This design was run with modified .lib files in place of the original ASAP7 PDK's. Gate delays, capacitances and power were changed (see the excerpt below), so these are not the results of the original ASAP7. The PDK's .lef, .gds and wire RC files are unchanged.

**config.mk**
```make
export PLATFORM = asap7
export DESIGN_NAME = mem_access_unit
export DESIGN_NICKNAME = d
export VERILOG_FILES = /design/src/rtl/mem_access_unit.sv
export SDC_FILE = /design/constraint.sdc
export NUM_CORES = 1
export LEC_CHECK = 0
export BUFFER_PORTS_ARGS = -buffer_cell BUFx2_ASAP7_75t_R
export CORE_ASPECT_RATIO = 1.5
export CORE_MARGIN = 2.5
export CORE_UTILIZATION = 55
export CORNER = WC
export DETAILED_ROUTE_END_ITERATION = 8
export GPL_ROUTABILITY_DRIVEN = 1
export MAX_ROUTING_LAYER = M5
export PLACE_DENSITY = 0.82
export REMOVE_ABC_BUFFERS = 1
export SLEW_MARGIN = 15
export SYNTH_ARGS = -nofsm -noshare
export SYNTH_HDL_FRONTEND = slang
export SYNTH_SLANG_ARGS = --single-unit
export WC_NLDM_LIB_FILES = /design/modified/asap7sc7p5t_AO_RVT_SS_nldm_211120.lib /design/modified/asap7sc7p5t_INVBUF_RVT_SS_nldm_220122.lib /design/modified/asap7sc7p5t_OA_RVT_SS_nldm_211120.lib /design/modified/asap7sc7p5t_SIMPLE_RVT_SS_nldm_211120.lib /design/modified/asap7sc7p5t_SEQ_RVT_SS_nldm_220123.lib
```
**constraint.sdc**
```tcl
# times in ps, capacitances in fF
create_clock -name clk -period 440 [get_ports clk]
set_input_delay 22 -clock clk [delete_from_list [all_inputs] [get_ports clk]]
set_output_delay 22 -clock clk [all_outputs]
set_load 5 [all_outputs]
```
**src/rtl/mem_access_unit.sv**
```systemverilog
// Data-memory access unit: one load/store per handshake, byte loads extracted and extended,
// byte stores done as read-modify-write on a word-wide memory with combinational read.
module mem_access_unit #(
   parameter int ADDR_W = 12
) (
   input  logic              clk,
   input  logic              rst_n,
   input  logic              req_valid,
   output logic              req_ready,
   input  logic [2:0]        req_op,
   input  logic [ADDR_W-1:0] req_addr,
   input  logic [31:0]       req_wdata,
   output logic              resp_valid,
   input  logic              resp_ready,
   output logic [31:0]       resp_rdata,
   output logic              resp_err,
   output logic [ADDR_W-1:0] mem_addr,
   output logic              mem_we,
   output logic [31:0]       mem_wd,
   output logic [1:0]        mem_byte_ext,
   input  logic [31:0]       mem_rdata
);

   localparam logic [2:0] OP_LW  = 3'd0;
   localparam logic [2:0] OP_LB  = 3'd1;
   localparam logic [2:0] OP_LBU = 3'd2;
   localparam logic [2:0] OP_SW  = 3'd3;
   localparam logic [2:0] OP_SB  = 3'd4;

   typedef enum logic [2:0] {
      IDLE   = 3'd0,
      ACCESS = 3'd1,
      SB_RD  = 3'd2,
      SB_WR  = 3'd3,
      RESP   = 3'd4
   } state_t;

   state_t state, state_nx;

   logic [2:0]        op_p0;
   logic [ADDR_W-1:0] addr_p0;
   logic [31:0]       wdata_p0;
   logic [31:0]       rdata_p1;
   logic              err_p1;
   logic [31:0]       merged_p1;
   logic              bad_req;
   logic              accept;

   // Big-endian lane select: offset 0 is the most significant byte.
   function automatic logic [7:0] lane_sel(input logic [31:0] w, input logic [1:0] off);
      logic [7:0] b;
      case (off)
         2'd0:    b = w[31:24];
         2'd1:    b = w[23:16];
         2'd2:    b = w[15:8];
         default: b = w[7:0];
      endcase
      return b;
   endfunction

   function automatic logic signed [31:0] byte_ext(input logic [7:0] b, input logic sext);
      logic signed [7:0]  sb;
      logic signed [31:0] r;
      sb = signed'(b);
      if (sext)
         r = 32'(sb);
      else
         r = signed'({24'd0, b});
      return r;
   endfunction

   function automatic logic [31:0] lane_merge(input logic [31:0] w, input logic [7:0] b,
                                              input logic [1:0] off);
      logic [31:0] r;
      r = w;
      case (off)
         2'd0:    r[31:24] = b;
         2'd1:    r[23:16] = b;
         2'd2:    r[15:8]  = b;
         default: r[7:0]   = b;
      endcase
      return r;
   endfunction

   assign accept  = req_valid && (state == IDLE);
   assign bad_req = (req_op > OP_SB) ||
                    (((req_op == OP_LW) || (req_op == OP_SW)) && (req_addr[1:0] != 2'b00));

   always_ff @(posedge clk or negedge rst_n) begin
      if (!rst_n)
         state <= IDLE;
      else
         state <= state_nx;
   end

   always_comb begin
      state_nx = state;
      case (state)
         IDLE: begin
            if (req_valid) begin
               if (bad_req)
                  state_nx = RESP;
               else if (req_op == OP_SB)
                  state_nx = SB_RD;
               else
                  state_nx = ACCESS;
            end
         end
         ACCESS:  state_nx = RESP;
         SB_RD:   state_nx = SB_WR;
         SB_WR:   state_nx = RESP;
         RESP:    if (resp_ready) state_nx = IDLE;
         default: state_nx = IDLE;
      endcase
   end

   // Stage p0: request capture; stage p1: load result / merged store word.
   always_ff @(posedge clk or negedge rst_n) begin
      if (!rst_n) begin
         op_p0     <= '0;
         addr_p0   <= '0;
         wdata_p0  <= '0;
         rdata_p1  <= '0;
         err_p1    <= 1'b0;
         merged_p1 <= '0;
      end else begin
         if (accept) begin
            op_p0    <= req_op;
            addr_p0  <= req_addr;
            wdata_p0 <= req_wdata;
            rdata_p1 <= '0;
            err_p1   <= bad_req;
         end
         if (state == ACCESS) begin
            case (op_p0)
               OP_LW:   rdata_p1 <= mem_rdata;
               OP_LB:   rdata_p1 <= byte_ext(lane_sel(mem_rdata, addr_p0[1:0]), 1'b1);
               OP_LBU:  rdata_p1 <= byte_ext(lane_sel(mem_rdata, addr_p0[1:0]), 1'b0);
               default: rdata_p1 <= rdata_p1;
            endcase
         end
         if (state == SB_RD)
            merged_p1 <= lane_merge(mem_rdata, wdata_p0[7:0], addr_p0[1:0]);
      end
   end

   // Memory port is decoded from registered state only.
   assign mem_addr     = {addr_p0[ADDR_W-1:2], 2'b00};
   assign mem_we       = (state == SB_WR) || ((state == ACCESS) && (op_p0 == OP_SW));
   assign mem_wd       = (state == SB_WR) ? merged_p1 :
                         (mem_we ? wdata_p0 : 32'd0);
   assign mem_byte_ext = 2'b11;

   assign req_ready  = (state == IDLE);
   assign resp_valid = (state == RESP);
   assign resp_rdata = rdata_p1;
   assign resp_err   = err_p1;

endmodule
```
**asap7_excerpts/config.mk**
```make
# Excerpt of asap7/config.mk
# A value set with ?= is a default, which the design's own settings replace.
export DONT_USE_CELLS          = *x1p*_ASAP7* *xp*_ASAP7*
export DONT_USE_CELLS          += SDF* ICG*
export IO_PLACER_H             ?= M4
export IO_PLACER_V             ?= M5
export MIN_ROUTING_LAYER       ?= M2
export MIN_CLK_ROUTING_LAYER   ?= M4
export MAX_ROUTING_LAYER       ?= M7
```
**asap7_excerpts/tech.lef**
```lef
# Excerpt of asap7/lef/asap7_tech_1x_201209.lef
LAYER M2
  TYPE ROUTING ;
  DIRECTION HORIZONTAL ;
  WIDTH 0.018 ;
  PITCH 0.045 0.036 ;
END M2
LAYER M3
  TYPE ROUTING ;
  DIRECTION VERTICAL ;
  PITCH 0.036 ;
  WIDTH 0.018 ;
END M3
LAYER M4
  TYPE ROUTING ;
  DIRECTION HORIZONTAL ;
  PITCH 0.048 ;
  WIDTH 0.024 ;
END M4
LAYER M5
  TYPE ROUTING ;
  DIRECTION VERTICAL ;
  PITCH 0.048 ;
  WIDTH 0.024 ;
END M5
LAYER M6
  TYPE ROUTING ;
  DIRECTION HORIZONTAL ;
  PITCH 0.064 ;
  WIDTH 0.032 ;
END M6
LAYER M7
  TYPE ROUTING ;
  DIRECTION VERTICAL ;
  PITCH 0.064 ;
  WIDTH 0.032 ;
  TYPE ROUTING ;
  DIRECTION VERTICAL ;
END M7
# Excerpt of asap7/lef/asap7sc7p5t_28_R_1x_220121a.lef
SITE asap7sc7p5t
  CLASS CORE ;
  SIZE 0.054 BY 0.270 ;
END asap7sc7p5t
```
**asap7_excerpts/setRC.tcl**
```tcl
# Excerpt of asap7/setRC.tcl
# kohm/um and fF/um, for estimates until the routed wires are extracted.
set_layer_rc -layer M2 -resistance 4.62311E-02 -capacitance 1.84542E-01
set_layer_rc -layer M3 -resistance 3.63251E-02 -capacitance 1.53955E-01
set_layer_rc -layer M4 -resistance 2.03083E-02 -capacitance 1.89434E-01
set_layer_rc -layer M5 -resistance 1.93005E-02 -capacitance 1.71593E-01
set_layer_rc -layer M6 -resistance 1.18619E-02 -capacitance 1.76146E-01
set_layer_rc -layer M7 -resistance 1.25311E-02 -capacitance 1.47030E-01
set_wire_rc -signal -resistance 3.23151E-02 -capacitance 1.73323E-01
set_wire_rc -clock -resistance 5.13971E-02 -capacitance 1.44549E-01
```
**asap7_excerpts/modified/cells.lib**
```liberty
/* modified .lib (not the original values) */
/* An excerpt, not the whole library; the values are the modified ones that the flow read. Cells:
   for some kinds of gate, the type with the most total area after synthesis of the first run. Some
   cells of the worst setup path after layout of the first run are included. Some of that path's
   arcs have their delay table, with only the index points near the path's slews and loads. Of an
   arc's conditions, only those that set its delay on the path are kept. Further tables are
   examples, with their first few index points only. Units and nominal conditions, the same in each
   file, are given once. Other cells, attributes and tables are omitted. */
/* /design/modified/asap7sc7p5t_AO_RVT_SS_nldm_211120.lib (modified) */
library (asap7sc7p5t_AO_RVT_SS_nldm_211120) {
  delay_model : table_lookup;
  capacitive_load_unit (1,ff);
  leakage_power_unit : "1pW";
  time_unit : "1ps";
  voltage_unit : "1V";
  input_threshold_pct_fall : 50;
  input_threshold_pct_rise : 50;
  nom_voltage : 0.63;
  output_threshold_pct_fall : 50;
  output_threshold_pct_rise : 50;
  slew_lower_threshold_pct_fall : 10;
  slew_lower_threshold_pct_rise : 10;
  slew_upper_threshold_pct_fall : 90;
  slew_upper_threshold_pct_rise : 90;
  lu_table_template (delay_template_7x7_x1) {
    variable_1 : input_net_transition;
    variable_2 : total_output_net_capacitance;
  }
  power_lut_template (power_template_7x7_x1) {
    variable_1 : input_transition_time;
    variable_2 : total_output_net_capacitance;
  }
  cell (AO21x1_ASAP7_75t_R) {
    area : 0.08748;
    leakage_power () {
      value : 1675.35;
    }
    pin (Y) {
      direction : output;
      function : "(A1 * A2) + (B)";
      timing () {
        related_pin : "A1";
        timing_sense : positive_unate;
        timing_type : combinational;
        cell_rise (delay_template_7x7_x1) {
          index_1 ("5, 10");
          index_2 ("0.72, 1.44");
          values ( \
            "29.9271, 36.2954", \
            "31.4586, 37.8306" \
          );
        }
      }
      internal_power () {
        related_pin : "B";
        when : "(!A1 * !A2)";
        rise_power (power_template_7x7_x1) {
          index_1 ("5, 10");
          index_2 ("0.72, 1.44, 2.88");
          values ( \
            "0.118897, 0.122797, 0.125778", \
            "0.115453, 0.119504, 0.122767" \
          );
        }
      }
    }
    pin (A1) {
      direction : input;
      capacitance : 0.632842;
    }
    pin (A2) {
      direction : input;
      capacitance : 0.64975;
    }
    pin (B) {
      direction : input;
      capacitance : 0.650843;
    }
  }
}
/* /design/modified/asap7sc7p5t_INVBUF_RVT_SS_nldm_220122.lib (modified) */
library (asap7sc7p5t_INVBUF_RVT_SS_nldm_211120) {
  lu_table_template (delay_template_7x7_x1) {
    variable_1 : input_net_transition;
    variable_2 : total_output_net_capacitance;
  }
  cell (BUFx2_ASAP7_75t_R) {
    area : 0.0729;
    leakage_power () {
      value : 1565.3;
    }
    pin (Y) {
      direction : output;
      function : "A";
    }
    pin (A) {
      direction : input;
      capacitance : 0.53689;
    }
  }
  cell (BUFx6f_ASAP7_75t_R) {
    area : 0.1458;
    pin (Y) {
      direction : output;
      function : "A";
      timing () {
        related_pin : "A";
        timing_sense : positive_unate;
        timing_type : combinational;
        cell_fall (delay_template_7x7_x1) {
          index_1 ("20, 40");
          index_2 ("2.88, 5.76, 11.52");
          values ( \
            "26.2155, 29.2952, 34.4327", \
            "32.4768, 35.5775, 40.6881" \
          );
        }
      }
    }
    pin (A) {
      direction : input;
      capacitance : 1.18639;
    }
  }
  cell (INVx1_ASAP7_75t_R) {
    area : 0.04374;
    leakage_power () {
      value : 466.724;
    }
    pin (Y) {
      direction : output;
      function : "!A";
      timing () {
        related_pin : "A";
        timing_sense : negative_unate;
        timing_type : combinational;
        cell_rise (delay_template_7x7_x1) {
          index_1 ("5, 10");
          index_2 ("0.72, 1.44");
          values ( \
            "8.54499, 12.576", \
            "10.0667, 14.1256" \
          );
        }
      }
    }
    pin (A) {
      direction : input;
      capacitance : 0.688732;
    }
  }
}
/* /design/modified/asap7sc7p5t_OA_RVT_SS_nldm_211120.lib (modified) */
library (asap7sc7p5t_OA_RVT_SS_nldm_211120) {
  lu_table_template (delay_template_7x7_x1) {
    variable_1 : input_net_transition;
    variable_2 : total_output_net_capacitance;
  }
  power_lut_template (power_template_7x7_x1) {
    variable_1 : input_transition_time;
    variable_2 : total_output_net_capacitance;
  }
  cell (OAI22x1_ASAP7_75t_R) {
    area : 0.1458;
    leakage_power () {
      value : 2818.68;
    }
    pin (Y) {
      direction : output;
      function : "(!A1 * !A2) + (!B1 * !B2)";
      timing () {
        related_pin : "B1";
        timing_sense : negative_unate;
        timing_type : combinational;
        when : "(A1 * A2 * !B2)";
        cell_rise (delay_template_7x7_x1) {
          index_1 ("5, 10, 20");
          index_2 ("0.72, 1.44, 2.88");
          values ( \
            "16.6696, 21.0514, 29.7673", \
            "17.9392, 22.338, 31.0675", \
            "20.3474, 24.7441, 33.5312" \
          );
        }
      }
      internal_power () {
        related_pin : "B2";
        when : "(!A1 * A2 * !B1)";
        rise_power (power_template_7x7_x1) {
          index_1 ("5, 10");
          index_2 ("0.72, 1.44");
          values ( \
            "0.397168, 0.398426", \
            "0.392325, 0.392968" \
          );
        }
      }
    }
    pin (A1) {
      direction : input;
      capacitance : 0.986373;
    }
    pin (A2) {
      direction : input;
      capacitance : 1.12479;
    }
    pin (B1) {
      direction : input;
      capacitance : 0.900174;
    }
    pin (B2) {
      direction : input;
      capacitance : 1.03847;
    }
  }
}
/* /design/modified/asap7sc7p5t_SIMPLE_RVT_SS_nldm_211120.lib (modified) */
library (asap7sc7p5t_SIMPLE_RVT_SS_nldm_211120) {
  lu_table_template (delay_template_7x7_x1) {
    variable_1 : input_net_transition;
    variable_2 : total_output_net_capacitance;
  }
  cell (AND2x2_ASAP7_75t_R) {
    area : 0.08748;
    leakage_power () {
      value : 1716.43;
    }
    pin (Y) {
      direction : output;
      function : "(A * B)";
      timing () {
        related_pin : "A";
        timing_sense : positive_unate;
        timing_type : combinational;
        cell_rise (delay_template_7x7_x1) {
          index_1 ("5, 10");
          index_2 ("1.44, 2.88, 5.76");
          values ( \
            "21.532, 25.8494, 33.4537", \
            "22.6171, 26.9323, 34.5419" \
          );
        }
      }
    }
    pin (A) {
      direction : input;
      capacitance : 0.474346;
    }
    pin (B) {
      direction : input;
      capacitance : 0.519811;
    }
  }
  cell (NAND2x1_ASAP7_75t_R) {
    area : 0.08748;
    leakage_power () {
      value : 713.93;
    }
    pin (Y) {
      direction : output;
      function : "(!A) + (!B)";
      timing () {
        related_pin : "A";
        timing_sense : negative_unate;
        timing_type : combinational;
        cell_rise (delay_template_7x7_x1) {
          index_1 ("5, 10, 20");
          index_2 ("0.72, 1.44");
          values ( \
            "20.0779, 26.4444", \
            "22.2834, 28.7045", \
            "27.0285, 33.4107" \
          );
        }
      }
    }
    pin (A) {
      direction : input;
      capacitance : 1.21162;
    }
    pin (B) {
      direction : input;
      capacitance : 1.21102;
    }
  }
  cell (NOR2x1_ASAP7_75t_R) {
    area : 0.08748;
    leakage_power () {
      value : 1636.56;
    }
    pin (Y) {
      direction : output;
      function : "(!A * !B)";
      timing () {
        related_pin : "A";
        timing_sense : negative_unate;
        timing_type : combinational;
        cell_rise (delay_template_7x7_x1) {
          index_1 ("5, 10, 20");
          index_2 ("0.72, 1.44");
          values ( \
            "17.152, 22.8716", \
            "19.1595, 24.9215", \
            "22.6347, 28.4398" \
          );
        }
      }
    }
    pin (A) {
      direction : input;
      capacitance : 1.10944;
    }
    pin (B) {
      direction : input;
      capacitance : 1.12767;
    }
  }
  cell (OR2x2_ASAP7_75t_R) {
    area : 0.08748;
    pin (Y) {
      direction : output;
      function : "(A) + (B)";
      timing () {
        related_pin : "B";
        timing_sense : positive_unate;
        timing_type : combinational;
        cell_fall (delay_template_7x7_x1) {
          index_1 ("20, 40, 80");
          index_2 ("1.44, 2.88, 5.76");
          values ( \
            "50.0454, 56.7977, 67.9064", \
            "58.0967, 64.7955, 75.8454", \
            "70.8615, 77.8601, 89.2724" \
          );
        }
      }
    }
    pin (A) {
      direction : input;
      capacitance : 0.496686;
    }
    pin (B) {
      direction : input;
      capacitance : 0.511162;
    }
  }
  cell (OR3x1_ASAP7_75t_R) {
    area : 0.08748;
    leakage_power () {
      value : 757.096;
    }
    pin (Y) {
      direction : output;
      function : "(A) + (B) + (C)";
    }
    pin (A) {
      direction : input;
      capacitance : 0.576638;
    }
    pin (B) {
      direction : input;
      capacitance : 0.536448;
    }
    pin (C) {
      direction : input;
      capacitance : 0.536995;
    }
  }
  cell (OR4x2_ASAP7_75t_R) {
    area : 0.11664;
    pin (Y) {
      direction : output;
      function : "(A) + (B) + (C) + (D)";
      timing () {
        related_pin : "A";
        timing_sense : positive_unate;
        timing_type : combinational;
        cell_fall (delay_template_7x7_x1) {
          index_1 ("20, 40, 80");
          index_2 ("1.44, 2.88");
          values ( \
            "85.5189, 94.9859", \
            "91.3183, 100.764", \
            "105.424, 114.827" \
          );
        }
      }
    }
    pin (A) {
      direction : input;
      capacitance : 0.580025;
    }
    pin (B) {
      direction : input;
      capacitance : 0.533156;
    }
    pin (C) {
      direction : input;
      capacitance : 0.530666;
    }
    pin (D) {
      direction : input;
      capacitance : 0.549449;
    }
  }
  cell (TIEHIx1_ASAP7_75t_R) {
    area : 0.04374;
    leakage_power () {
      value : 0.812534;
    }
    pin (H) {
      direction : output;
      function : "1";
    }
  }
  cell (XNOR2x2_ASAP7_75t_R) {
    area : 0.16038;
    leakage_power () {
      value : 2066.37;
    }
    pin (Y) {
      direction : output;
      function : "(A * B) + (!A * !B)";
      timing () {
        related_pin : "A";
        timing_sense : positive_unate;
        timing_type : combinational;
        when : "B";
        cell_rise (delay_template_7x7_x1) {
          index_1 ("5, 10");
          index_2 ("1.44, 2.88");
          values ( \
            "32.2259, 38.1732", \
            "33.5633, 39.5127" \
          );
        }
      }
    }
    pin (A) {
      direction : input;
      capacitance : 0.929257;
    }
    pin (B) {
      direction : input;
      capacitance : 0.884555;
    }
  }
}
/* /design/modified/asap7sc7p5t_SEQ_RVT_SS_nldm_220123.lib (modified) */
library (asap7sc7p5t_SEQ_RVT_SS_nldm_220123) {
  lu_table_template (delay_template_7x7) {
    variable_1 : input_net_transition;
    variable_2 : total_output_net_capacitance;
  }
  power_lut_template (passive_power_template_7x1) {
    variable_1 : input_transition_time;
  }
  cell (DFFASRHQNx1_ASAP7_75t_R) {
    area : 0.37908;
    leakage_power () {
      value : 3964.35;
    }
    pin (QN) {
      direction : output;
      function : "IQN";
      timing () {
        related_pin : "CLK";
        timing_sense : non_unate;
        timing_type : rising_edge;
        cell_fall (delay_template_7x7) {
          index_1 ("10, 20");
          index_2 ("0.72, 1.44, 2.88");
          values ( \
            "66.5637, 74.1568, 85.6575", \
            "69.562, 77.1361, 88.6407" \
          );
        }
      }
    }
    pin (CLK) {
      direction : input;
      capacitance : 0.464361;
      internal_power () {
        when : "(!D * !RESETN * !SETN * !QN)";
        rise_power (passive_power_template_7x1) {
          index_1 ("5, 10, 20");
          values ( \
            "0.265335, 0.26337, 0.260258" \
          );
        }
      }
    }
    pin (D) {
      direction : input;
      capacitance : 0.564758;
    }
    pin (RESETN) {
      direction : input;
      capacitance : 0.753307;
    }
    pin (SETN) {
      direction : input;
      capacitance : 1.09826;
    }
    ff (IQN,IQNN) {
      clear : "!SETN";
      clocked_on : "CLK";
      next_state : "!D";
      preset : "!RESETN";
    }
  }
}
```
The following results are with the modified .lib, not the original.
## Yosys cells after proc, flatten, opt, wreduce, memory -nomap -nowiden

Index checks and enable logic that the tools add are counted.

| operators by class | value |
|---|---|
| multipliers | 0 |
| equal/unequal tests | 14 |
| shift-type cells | 0 |
| muxes and demuxes | 15 |
| reductions and logical operators | 16 |
| bitwise gates (word level) | 0 |
| add/sub/neg operators | 0 |
| div/mod/pow operators | 0 |
| magnitude comparators | 1 |

Operators by type and width:

| operator | number |
|---|---|
| 32-bit 2-to-1 mux | 4 |
| 32-bit one-hot mux with 3 select lines | 1 |
| 8-bit 2-to-1 mux | 4 |
| 8-bit one-hot mux with 3 select lines | 1 |
| 3-bit by 2-bit == test with 1-bit output (second input constant) | 5 |
| 3-bit one-hot mux with 4 select lines | 1 |
| 3-bit zero test | 3 |
| 3-bit 2-to-1 mux | 3 |
| 3-bit by 1-bit == test with 1-bit output (second input constant) | 2 |
| 3-bit == test (second input constant) | 2 |
| 4-bit by 1-bit inequality test with 1-bit output (second input constant) | 1 |
| 2-bit AND reduction | 2 |
| 2-bit nonzero test | 2 |
| 3-bit > comparator (second input constant) | 1 |
| 1-bit logical AND | 3 |
| 1-bit logical OR | 3 |
| 3-bit OR reduction | 1 |
| 2-bit by 1-bit == test with 1-bit output (second input constant) | 1 |
| 2-bit == test (second input constant) | 1 |
| 2-bit zero test | 1 |
| 2-bit 2-to-1 mux | 1 |
| 2-bit by 1-bit inequality test with 1-bit output (second input constant) | 1 |
| 2-bit inequality test (second input constant) | 1 |
| 2-bit OR reduction | 1 |

| word-level totals | value |
|---|---|
| logic and storage cells | 53 |
| bits in read-only memories | 0 |
| latch bits | 0 |
| flip-flop bits (word level) | 115 |
| output and inout port bits | 82 |
| input bits | 83 |
| memories kept | 0 |
| bits in writable memories | 0 |

## Logic depth before layout (Yosys ltp)

Gate-level depths: netlist of the first run.

| depth | value |
|---|---|
| depth in word-level cells | 7 |
| depth in mapped cells | 7 |

## Worst setup path after synthesis of the first run

OpenSTA, ideal clock, no wires.

| timing path | value |
|---|---|
| path kind | register to register |
| start | reg addr_p0[1] |
| end | reg rdata_p1[0], in the netlist resp_rdata[0] |
| stages on the path, launching flop included | 7 |
| setup slack | 44.9 ps |
| setup time | 29.7 ps |
| data arrival time | 365.3 ps |
| period minus slack after synthesis | 395.1 ps |
| buffers on the path | 2 |
| path through | DFFASRHQNx1 > BUFx12f > OR2x6 > BUFx12f > NAND3x2 > AO211x2 > AO32x2 |

| between the ends | value |
|---|---|
| word-level cells in the longest chain between the ends | 4 |
| elaborated cells between the ends (all ways) | 6 |
| classes of those cells | eq/ne (2); mux (3); reduce/logical (1) |

Ends and longest elaborated chain:

| element | line | RTL |
|---|---|---|
| from (decl) | 41 | `logic [ADDR_W-1:0] addr_p0;` |
| from (signal assigned) | 129 | `addr_p0 <= req_addr;` |
| 2-bit == test (tied with other cells) | 52 | `case (off)` |
| 8-bit one-hot mux with 3 select lines * | 52 |  |
| 32-bit one-hot mux with 3 select lines * | 135 | `case (op_p0)` |
| 32-bit 2-to-1 mux * | 134 | `if (state == ACCESS) begin` |
| to (signal assigned) | 136 | `OP_LW: rdata_p1 <= mem_rdata;` |
| to (signal assigned) | 137 | `OP_LB: rdata_p1 <= byte_ext(lane_sel(mem_rdata, addr_p0[1:0]), 1'b1);` |
| to (signal assigned) | 138 | `OP_LBU: rdata_p1 <= byte_ext(lane_sel(mem_rdata, addr_p0[1:0]), 1'b0);` |
| to (decl) | 43 | `logic [31:0] rdata_p1;` |

Every way passes the cells marked *; elsewhere a longest branch is shown, timed or not.
A chain may end at the register's enable or synchronous reset.

## Final worst setup path of the first run

| timing path | value |
|---|---|
| start | reg op_p0[1] |
| end | out mem_wd[26] |

| between the ends | value |
|---|---|
| word-level cells in the longest chain between the ends | 5 |

Ends and longest elaborated chain:

| element | line | RTL |
|---|---|---|
| from (decl) | 40 | `logic [2:0] op_p0;` |
| from (signal assigned) | 128 | `op_p0 <= req_op;` |
| 3-bit by 2-bit == test with 1-bit output | 149 | `assign mem_we = (state == SB_WR) \|\| ((state == ACCESS) && (op_p0 == OP_SW));` |
| 1-bit logical AND | 149 |  |
| 1-bit logical OR | 149 |  |
| 32-bit 2-to-1 mux | 151 | `(mem_we ? wdata_p0 : 32'd0);` |
| 32-bit 2-to-1 mux | 150 | `assign mem_wd = (state == SB_WR) ? merged_p1 :` |
| to (decl) | 19 | `output logic [31:0] mem_wd,` |

No other way between the ends.

## Use of the excerpt's cells after synthesis of the first run

Instances and area:

| cell type | number | area (µm²) |
|---|---|---|
| DFFASRHQNx1 | 115 | 43.594 |
| AO21x1 | 105 | 9.185 |
| OAI22x1 | 32 | 4.666 |
| BUFx2 | 55 | 4.010 |
| NOR2x1 | 36 | 3.149 |
| INVx1 | 68 | 2.974 |
| AND2x2 | 25 | 2.187 |
| OR3x1 | 22 | 1.925 |
| NAND2x1 | 19 | 1.662 |
| OR2x2 | 4 | 0.350 |
| XNOR2x2 | 1 | 0.160 |
| BUFx6f | 1 | 0.146 |
| TIEHIx1 | 1 | 0.044 |
| types not in the excerpt (20) | 152 | 18.167 |
| all cells | 636 | 92.218 |

## Cell delays on the worst setup path of the routed design of the first run

Loads are pin plus wire capacitance. Wire resistance can move a delay away from a plain table lookup.

| start of the path | value |
|---|---|
| path kind | register to output |
| clock arrival at the launching flip-flop | 112.1 ps |

Arcs:

| cell type | timing arc | transitions | input wire delay (ps) | input slew (ps) | load (fF) | cell delay (ps) | arrival at the output (ps) |
|---|---|---|---|---|---|---|---|
| DFFASRHQNx1 | CLK -> QN | rise -> fall | 0.0 | 19.2 | 1.60 | 78.1 | 190.2 |
| OR2x2 | B -> Y | fall -> fall | 0.2 | 37.7 | 1.33 | 56.6 | 247.0 |
| OR4x2 | A -> Y | fall -> fall | 0.1 | 21.9 | 1.40 | 85.8 | 332.9 |
| BUFx6f | A -> Y | fall -> fall | 0.1 | 35.0 | 11.00 | 37.2 | 370.3 |
| BUFx10 | A -> Y | fall -> fall | 2.3 | 26.9 | 6.22 | 36.4 | 409.0 |
| OAI22x1 | B1 -> Y | fall -> rise | 1.9 | 17.6 | 0.89 | 20.8 | 431.8 |
| BUFx3 | A -> Y | rise -> rise | 0.1 | 42.1 | 5.67 | 40.1 | 471.9 |

| at the end point | value |
|---|---|
| data arrival time | 473.0 ps |
| required time | 418.0 ps |
| setup slack | -55.0 ps |

The following results are with the modified .lib, not the original.
==> key figures, run 1 <==
GRT
  – Grt ovf: 0
  – Total GRT Usage: 13.0%
  – Largest net degree at the start of global routing: 70
  – Vias in the first global route: 7603
  – First-pass GRT wire length: 4.22 mm

Power
  – Leak Pwr: 1.38 uW
  – Max VDD drop: 7510 uV
  – Pwr Density: 13800 mW/mm2

STA
  – Fmax: 2020 MHz
  – Post-route minimum period: 495 ps
  – Pin slew with the least headroom to its limit: 162 ps
  – Fin crit share: 113%
  – Final setup fails: 37
  – Aggregate negative setup slack: -1699 ps
  – Slew headroom: 49.4%
  – Count of final hold-check violations: 0
  – Worst Clk Skew: 7.02 ps
  – Unrepaired setup endpoints after global routing: true
  – PnR worst setup slack: -55.0 ps
  – Slew Viols, Final: 0
  – Hold WS: 2.22 ps

Placed design
  – GP Congestion: 0.689
  – PortBufs: 160
  – Post-Place Cell Area: 110 um2
  – DP Wirelength: 1.88 mm
  – Place WS: 16.4 ps

Setup path
  – Slowest cell on crit path: OR4x2
  – Crit path DAT: 473 ps
  – R2R setup slack: -5 ps
  – Setup crit end kind: output port
  – Worst path bufs/invs: 3
  – Worst-path maximum fanout: 5
  – Critical path depth: 6
  – Cell family with most CP delay: simple AND/OR/NAND/NOR gates
  – Worst reg-to-reg path cell count: 7
  – CP Cell Sequence: OR2x2, OR4x2, BUFx6f, BUFx10, OAI22x1, BUFx3
  – R2R Path Start: state[1]
  – CP Class: reg -> out
  – Critical Path RT: 418 ps
  – FF-to-FF End: wdata_p0[29]
  – Worst Setup SP: op_p0[1]
  – CP peak stage delay: 86 ps
  – Element type at the critical path start: flop

Die
  – Core ar.: 162 um2
  – # rows: 57
  – Ports: 165
  – Initial Utilization: 56.9%
  – Die area: 325 um2
  – Die span in x: 15.6 um
  – Die Span Y: 20.9 um

Drt
  – DR pass1 iterations: 4
  – WL/cell: 2.31 um
  – # DRC: 0
  – M3 Routed Length: 1.40 mm
  – Iter 0 DRT Violations: 227
  – ANT nets after route: 0
  – Via count: 8205
  – M2 WL: 849 um
  – Drt total wl: 2.77 mm
  – M4 routed wirelength: 390 um
  – Vias per inst: 6.85

CTS
  – CTS tree: built
  – Clock Tree Buf Depth: 2
  – Count of clock tree sinks: 115
  – Htree depth: 4
  – Root Driver: BUFx4
  – Clk slew on worst S/H paths: 19 ps
  – Worst skew pair latency: 113 ps
  – CTS buffer count: 17

Yosys
  – Post-Syn Instances: 636
  – Sequential fraction of the synthesis area: 47.3%
  – Synth Cell Area: 92.2 um2
  – Top cells by area, synth: DFFASRHQNx1 47%, AO21x1 10%, OAI22x1 5.1%, BUFx2 4.3%, AOI21x1 4.3%
  – Register bit total from synthesis: 115
  – Yosys cell types: 33
  – Post-Syn Area per Cell: 0.145 um2
  – Largest area contributor in the netlist: DFFASRHQNx1
  – Yosys top cell area share: 47.3%
  – Synth warnings: 1

Finish
  – P&R area growth vs syn: 40.1%
  – Nets: 1154
  – Most common cell after layout, fill and taps aside: BUFx2
  – Antenna fix cells: 0
  – Most frequent cells in the layout: 307 x BUFx2, 117 x TIEHIx1, 115 x DFFASRHQNx1
  – Post-route cell area: 129 um2
  – # fillers: 683
  – Share of layout cells above drive strength 1: 47.5%

Run status
  – Failing checks: negative setup slack
  – Run status: finished with violations

Worst hold path
  – HP Start: mem_rdata[10]
  – Class of the worst hold path: in -> reg
  – Min-Delay Endpoint: merged_p1[10]
  – Hold path depth: 5

Flow run
  – Max cap viols: 0
## metrics by stage
| stage | util (%) | total power, uW | cells |
|---|---|---|---|
| 6_report | 79.7 | 1780 | 1197 |
| 3_3_place_gp | 67.6 | 1310 | 987 |
| 5_1_grt | 79.7 | 1820 | 1197 |
| 2_1_floorplan | - | 1160 | 687 |
| 3_5_place_dp | 67.6 | 1320 | 987 |
| 4_1_cts | 79.5 | 1760 | 1195 |
## registers in the layout, indices dropped and copies added (netlist names)
name and count:
op_p0 3, resp_rdata 32, addr_p0 12, wdata_p0 32, merged_p1 32, state 3
resp_err 1
## cell families (layout without fill, tap and decap cells)
group	after synthesis	after routing	synth area share [%]
simple gates	128	128	12.7
flops	115	115	47.3
other cells	2	119	0.0949
buf+inv	135	465	9.12
xor+xnor	2	2	0.348
compound gates	254	254	30.5
## report_power, final
group	total (uW)	switching, uW	internal (uW)
combinational	835	405	429
clock	356	109	246
sequential	590	96.9	493
total	1780	611	1170
## layer usage
metal | up-vias | GRT usage (%) | part of all wire, %
M7 | - | - | 0
M6 | 0 | - | 0
M5 | 0 | 3.13 | 4.8
M4 | 122 | 3.98 | 14
M3 | 799 | 21.0 | 50
M2 | 4360 | 20.5 | 31
M1 | 2924 | - | -
## Yosys cell counts (all sizes together)
master	count
AO211	8
OA211	32
OR3	22
AO221	1
AND4	2
AND2	25
TIELO	1
NAND3	1
NAND2	21
OAI22	32
AND5	1
BUF	66
INV	69
AO32	8
AO22	1
AO21	105
AOI21	34
XNOR2	1
AND3	12
OA21	33
OR4	3
DFFASRHQN	115
XOR2	1
NOR2	36
TIEHI	1
OR2	5
## worst min-delay path: cells and delay by family
kind	cells	cell delay, ps
AOI/OAI and AO/OA	2	49
buffers and inverters	3	61
## how the worst max path moves through the flow
stage	to	slack [ps]
after floorplan	resp_err	-288
after global placement	resp_rdata[0]	27
after detailed placement	merged_p1[26]	16
after CTS	mem_wd[18]	-51
after global routing	mem_wd[26]	-63
final	mem_wd[26]	-55
## what timing repair did
action | 4_1_cts | 5_1_grt
pin swaps | 2 | 2
gates cloned | 3 | 0
hold buffers | 167 | 0
setup buffers | 7 | 2
setup endpoints to repair | 33 | 55
endpoints found under the hold margin | 183 | 0
## area by class of cell
cell class	instances	area, um2	area share, %
Clock buffer	23	4.67	3.61
Tap cell	114	3.32	2.57
Tie cell	119	5.21	4.03
Sequential cell	115	43.6	33.7
Inverter	69	3.03	2.35
Multi-Input combinational cell	384	40.2	31.1
Timing Repair Buffer	365	28.7	22.2
Clock inverter	8	0.525	0.406
Note: power is estimated with default switching activity, not from simulation.
==> run 2: changes to the inputs <==
--- a/config.mk
+++ b/config.mk
@@ -5,15 +5,16 @@
 export SDC_FILE = /design/constraint.sdc
 export NUM_CORES = 1
 export LEC_CHECK = 0
+export ABC_AREA = 1
 export BUFFER_PORTS_ARGS = -buffer_cell BUFx2_ASAP7_75t_R
 export CORE_ASPECT_RATIO = 1.5
-export CORE_MARGIN = 2.5
-export CORE_UTILIZATION = 55
+export CORE_MARGIN = 1.2
+export CORE_UTILIZATION = 56
 export CORNER = WC
 export DETAILED_ROUTE_END_ITERATION = 8
 export GPL_ROUTABILITY_DRIVEN = 1
 export MAX_ROUTING_LAYER = M5
-export PLACE_DENSITY = 0.82
+export PLACE_DENSITY = 0.83
 export REMOVE_ABC_BUFFERS = 1
 export SLEW_MARGIN = 15
 export SYNTH_ARGS = -nofsm -noshare
The following results are with the modified .lib, not the original.
==> run 2 against run 1 <==
The run still ends with negative setup slack unresolved. Utilization is 0.26 points lower. Non-clock buffer count up 18. Register-to-register slack gained 18 ps. Power up 3.9%. Sequential share of layout area is 1.5 points lower. Cell count grew 9.7%. Sequential power rose by 3.7%. Worst hold slack got worse by 0.17 ps. Critical path type unchanged. Highest routed layer unchanged.
==> key figures, run 2 <==
Drt
  – # DRC: 0 (unchanged)
  – Via count: 8782 (+7.0%)
  – DR pass1 iterations: 4 (unchanged)
  – Iter 0 DRT Violations: 203 (-11%)
  – Drt total wl: 2.72 mm (-1.9%)
  – Vias per inst: 6.69 (-2.4%)
  – ANT nets after route: 0 (unchanged)
  – WL/cell: 2.07 um (-11%)

Yosys
  – Synth warnings: 1 (unchanged)
  – Sequential fraction of the synthesis area: 44.8% (-2.4 points)
  – Commonest cells post-synth: 140 x INVx1, 115 x DFFASRHQNx1, 105 x AO21x1
  – FFs w/ async S/R, synth: 100% (unchanged)
  – Post-Syn Area per Cell: 0.134 um2 (-7.9%)
  – Yosys cell types: 25 (-24%)
  – Synth Cell Area: 97.2 um2 (+5.4%)
  – Largest area contributor in the netlist: DFFASRHQNx1
  – Synth Flop Type: DFFASRHQNx1
  – Yosys top cell area share: 44.8% (-2.4 points)
  – Most frequent cell after synthesis: INVx1
  – Top cells by area, synth: DFFASRHQNx1 45%, OAI21x1 11%, AO21x1 9.4%, OAI22x1 9.1%, AND3x1 6.4%
  – Post-Syn Instances: 728 (+14%)
  – Register bit total from synthesis: 115 (unchanged)

Finish
  – Most frequent cells in the layout: 334 x BUFx2, 138 x INVx1, 117 x TIEHIx1
  – Antenna fix cells: 0 (unchanged)
  – Util after Layout: 79.5% (-0.26 points)
  – Nets: 1265 (+9.6%)
  – P&R area growth vs syn: 39.2%
  – Post-Layout Cell Count: 1313 (+9.7%)
  – Most common cell after layout, fill and taps aside: BUFx2
  – # fillers: 707 (+3.5%)
  – Share of layout cells above drive strength 1: 37.4% (-10 points)

Power
  – Combinational share of power: 47.2% (+0.3 points)
  – Switching share of total power: 38.1% (+3.8 points)
  – NetSw: 705 uW (+15%)
  – Sequential power share: 33.1% (about the same)
  – Clk pwr share: 19.7% (-0.3 points)
  – Total power: 1850 uW (+3.9%)
  – Leak Pwr: 1.40 uW (+1.4%)
  – Pwr Density: 13700 mW/mm2 (-0.86%)
  – Max VDD drop: 7220 uV (-3.8%)
  – P_int: 1140 uW (-2.2%)

Placed design
  – GP Congestion: 0.666 (-3.3%)
  – Placed Cells: 1072 (+8.6%)
  – PortBufs: 160 (unchanged)
  – DP Wirelength: 1.68 mm (-10%)

Die
  – Die span in x: 13.2 um (-16%)
  – Initial Utilization: 57.1% (+0.18 points)
  – # rows: 59 (+3.5%)
  – Die area: 244 um2 (-25%)
  – Ports: 165 (unchanged)
  – Die Span Y: 18.5 um (-11%)
  – Core ar.: 170 um2 (+5.1%)

CTS
  – Clock Tree Buf Depth: 2 (unchanged)
  – CTS tree: built
  – Htree depth: 4 (unchanged)
  – CTS buffer count: 17 (unchanged)
  – Count of clock tree sinks: 115 (unchanged)
  – Worst skew pair latency: 113 ps (about the same)
  – Clk slew on worst S/H paths: 21 ps (+2 ps)
  – Root Driver: BUFx4

Setup path
  – CP Class: reg -> out
  – Critical Path RT: 418 ps (about the same)
  – Element type at the critical path start: flop
  – Worst-path maximum fanout: 13 (+8)
  – Setup crit end kind: output port
  – Crit path DAT: 419 ps (-54 ps)

GRT
  – Total GRT Usage: 17.3% (+4.2 points)
  – Grt ovf: 0 (unchanged)
  – Largest net degree at the start of global routing: 71 (+1.4%)
  – First-pass GRT wire length: 4.22 mm (about the same)
  – Vias in the first global route: 8122 (+6.8%)

STA
  – PnR worst setup slack: -0.821 ps (+54.2 ps)
  – Fmax: 2270 MHz (+12%)
  – Slew headroom: 34.2% (-15 points)
  – Slew Viols, Final: 0 (unchanged)
  – Unrepaired setup endpoints after global routing: true
  – Fin crit share: 100% (-12 points)
  – Pin slew with the least headroom to its limit: 211 ps (+48.7 ps)
  – Final setup fails: 4 (-89%)
  – Worst Clk Skew: 7.22 ps (+0.201 ps)
  – Post-route minimum period: 441 ps (-54.2 ps)
  – Count of final hold-check violations: 0 (unchanged)

Worst hold path
  – Class of the worst hold path: in -> async

Flow run
  – Max cap viols: 0 (unchanged)

Run status
  – Run status: finished with violations
  – Failing checks: negative setup slack
-- run 2: cell types whose count changed after synthesis, sizes merged, moves of 18 or more --
cell / previous run / this run
OA211: 32 / 0
AOI21: 34 / 1
INV: 69 / 147
NAND2: 21 / 3
OR3: 22 / 0
AND3: 12 / 71
OAI22: 32 / 61
OAI21: 0 / 91
OA21: 33 / 1
-- run 2: final timing paths --
kind	start	to	slack, ps	cells past startpoint
max	state[0]	mem_wd[11]	-0.8	7
min	rst_n	merged_p1[1]	2	5
max reg2reg	state[0]	resp_rdata[2]	13	9
min reg2reg	resp_rdata[30]	resp_rdata[30]	69	1
max in group asynchronous	rst_n	resp_rdata[18]	351	5
min in group clk	mem_rdata[8]	merged_p1[8]	3	5
-- run 2: kinds of logic after synthesis --
logic type             count (synthesis)  share of synthesized area, %
flip-flops                           115                          44.8
XOR/XNOR                               1                         0.165
buffers and inverters                212                          12.4
AND/OR/NAND/NOR                      138                          12.7
AO/OA/AOI/OAI                        260                          29.9
other                                  2                        0.0900
-- run 2: what timing repair did --
item,in CTS,in global routing
endpoints found under the setup margin,32,33
cloned,0,1
hold buffers,197,3
endpoints found under the hold margin,183,3
pin swaps,0,1
setup buffers,6,2
-- run 2: power groups by stage --
stage	Sequential, uW	Clock, uW	Combinational [uW]
finish	612	365	873
global route	616	373	904
CTS	607	363	854
detailed placement	613	0	776
global placement	612	0	769
floorplan	606	0	611
-- run 2: cell type report --
class	instances	area, um2	share of cell area [%]
tap	118	3.44	2.54
tie	119	5.21	3.84
inverter	147	6.71	4.95
timing repair buffer	383	29.5	21.8
clock buffer	20	4.36	3.22
multi-input combinational	399	41.6	30.7
sequential	115	43.6	32.2
clock inverter	12	1.01	0.743
-- run 2: per-layer routing --
layer	global-route usage [%]	wire [um]	share of wire (%)	vias up
M2	27.0	817	30	4651
M1	-	-	-	3165
M5	4.53	153	5.6	0
M7	-	0	0	-
M3	29.8	1460	54	820
M6	-	0	0	0
M4	2.86	289	11	146
-- run 2: per-stage QoR --
step | hold slack [ps] | setup TNS [ps] | worst slack (ps) | instance area, um2
global placement | 65.7 | 0 | 67.1 | 114
CTS | 0.215 | 0 | 5.21 | 135
floorplan | -0.881 | -10433 | -177 | 97.0
global route | 2.32 | -264 | -12.1 | 135
detailed placement | 65.8 | 0 | 62.0 | 114
finish | 2.06 | -2.20 | -0.821 | 135
-- run 2: critical path, cell delays in order, from the launching register on --
cell and delay (ps):
DFFASRHQNx1 78, INVx1 22, AND3x2 36, AND4x1 43, INVx3 23, BUFx12f 31, OAI22x1 25, BUFx3 39
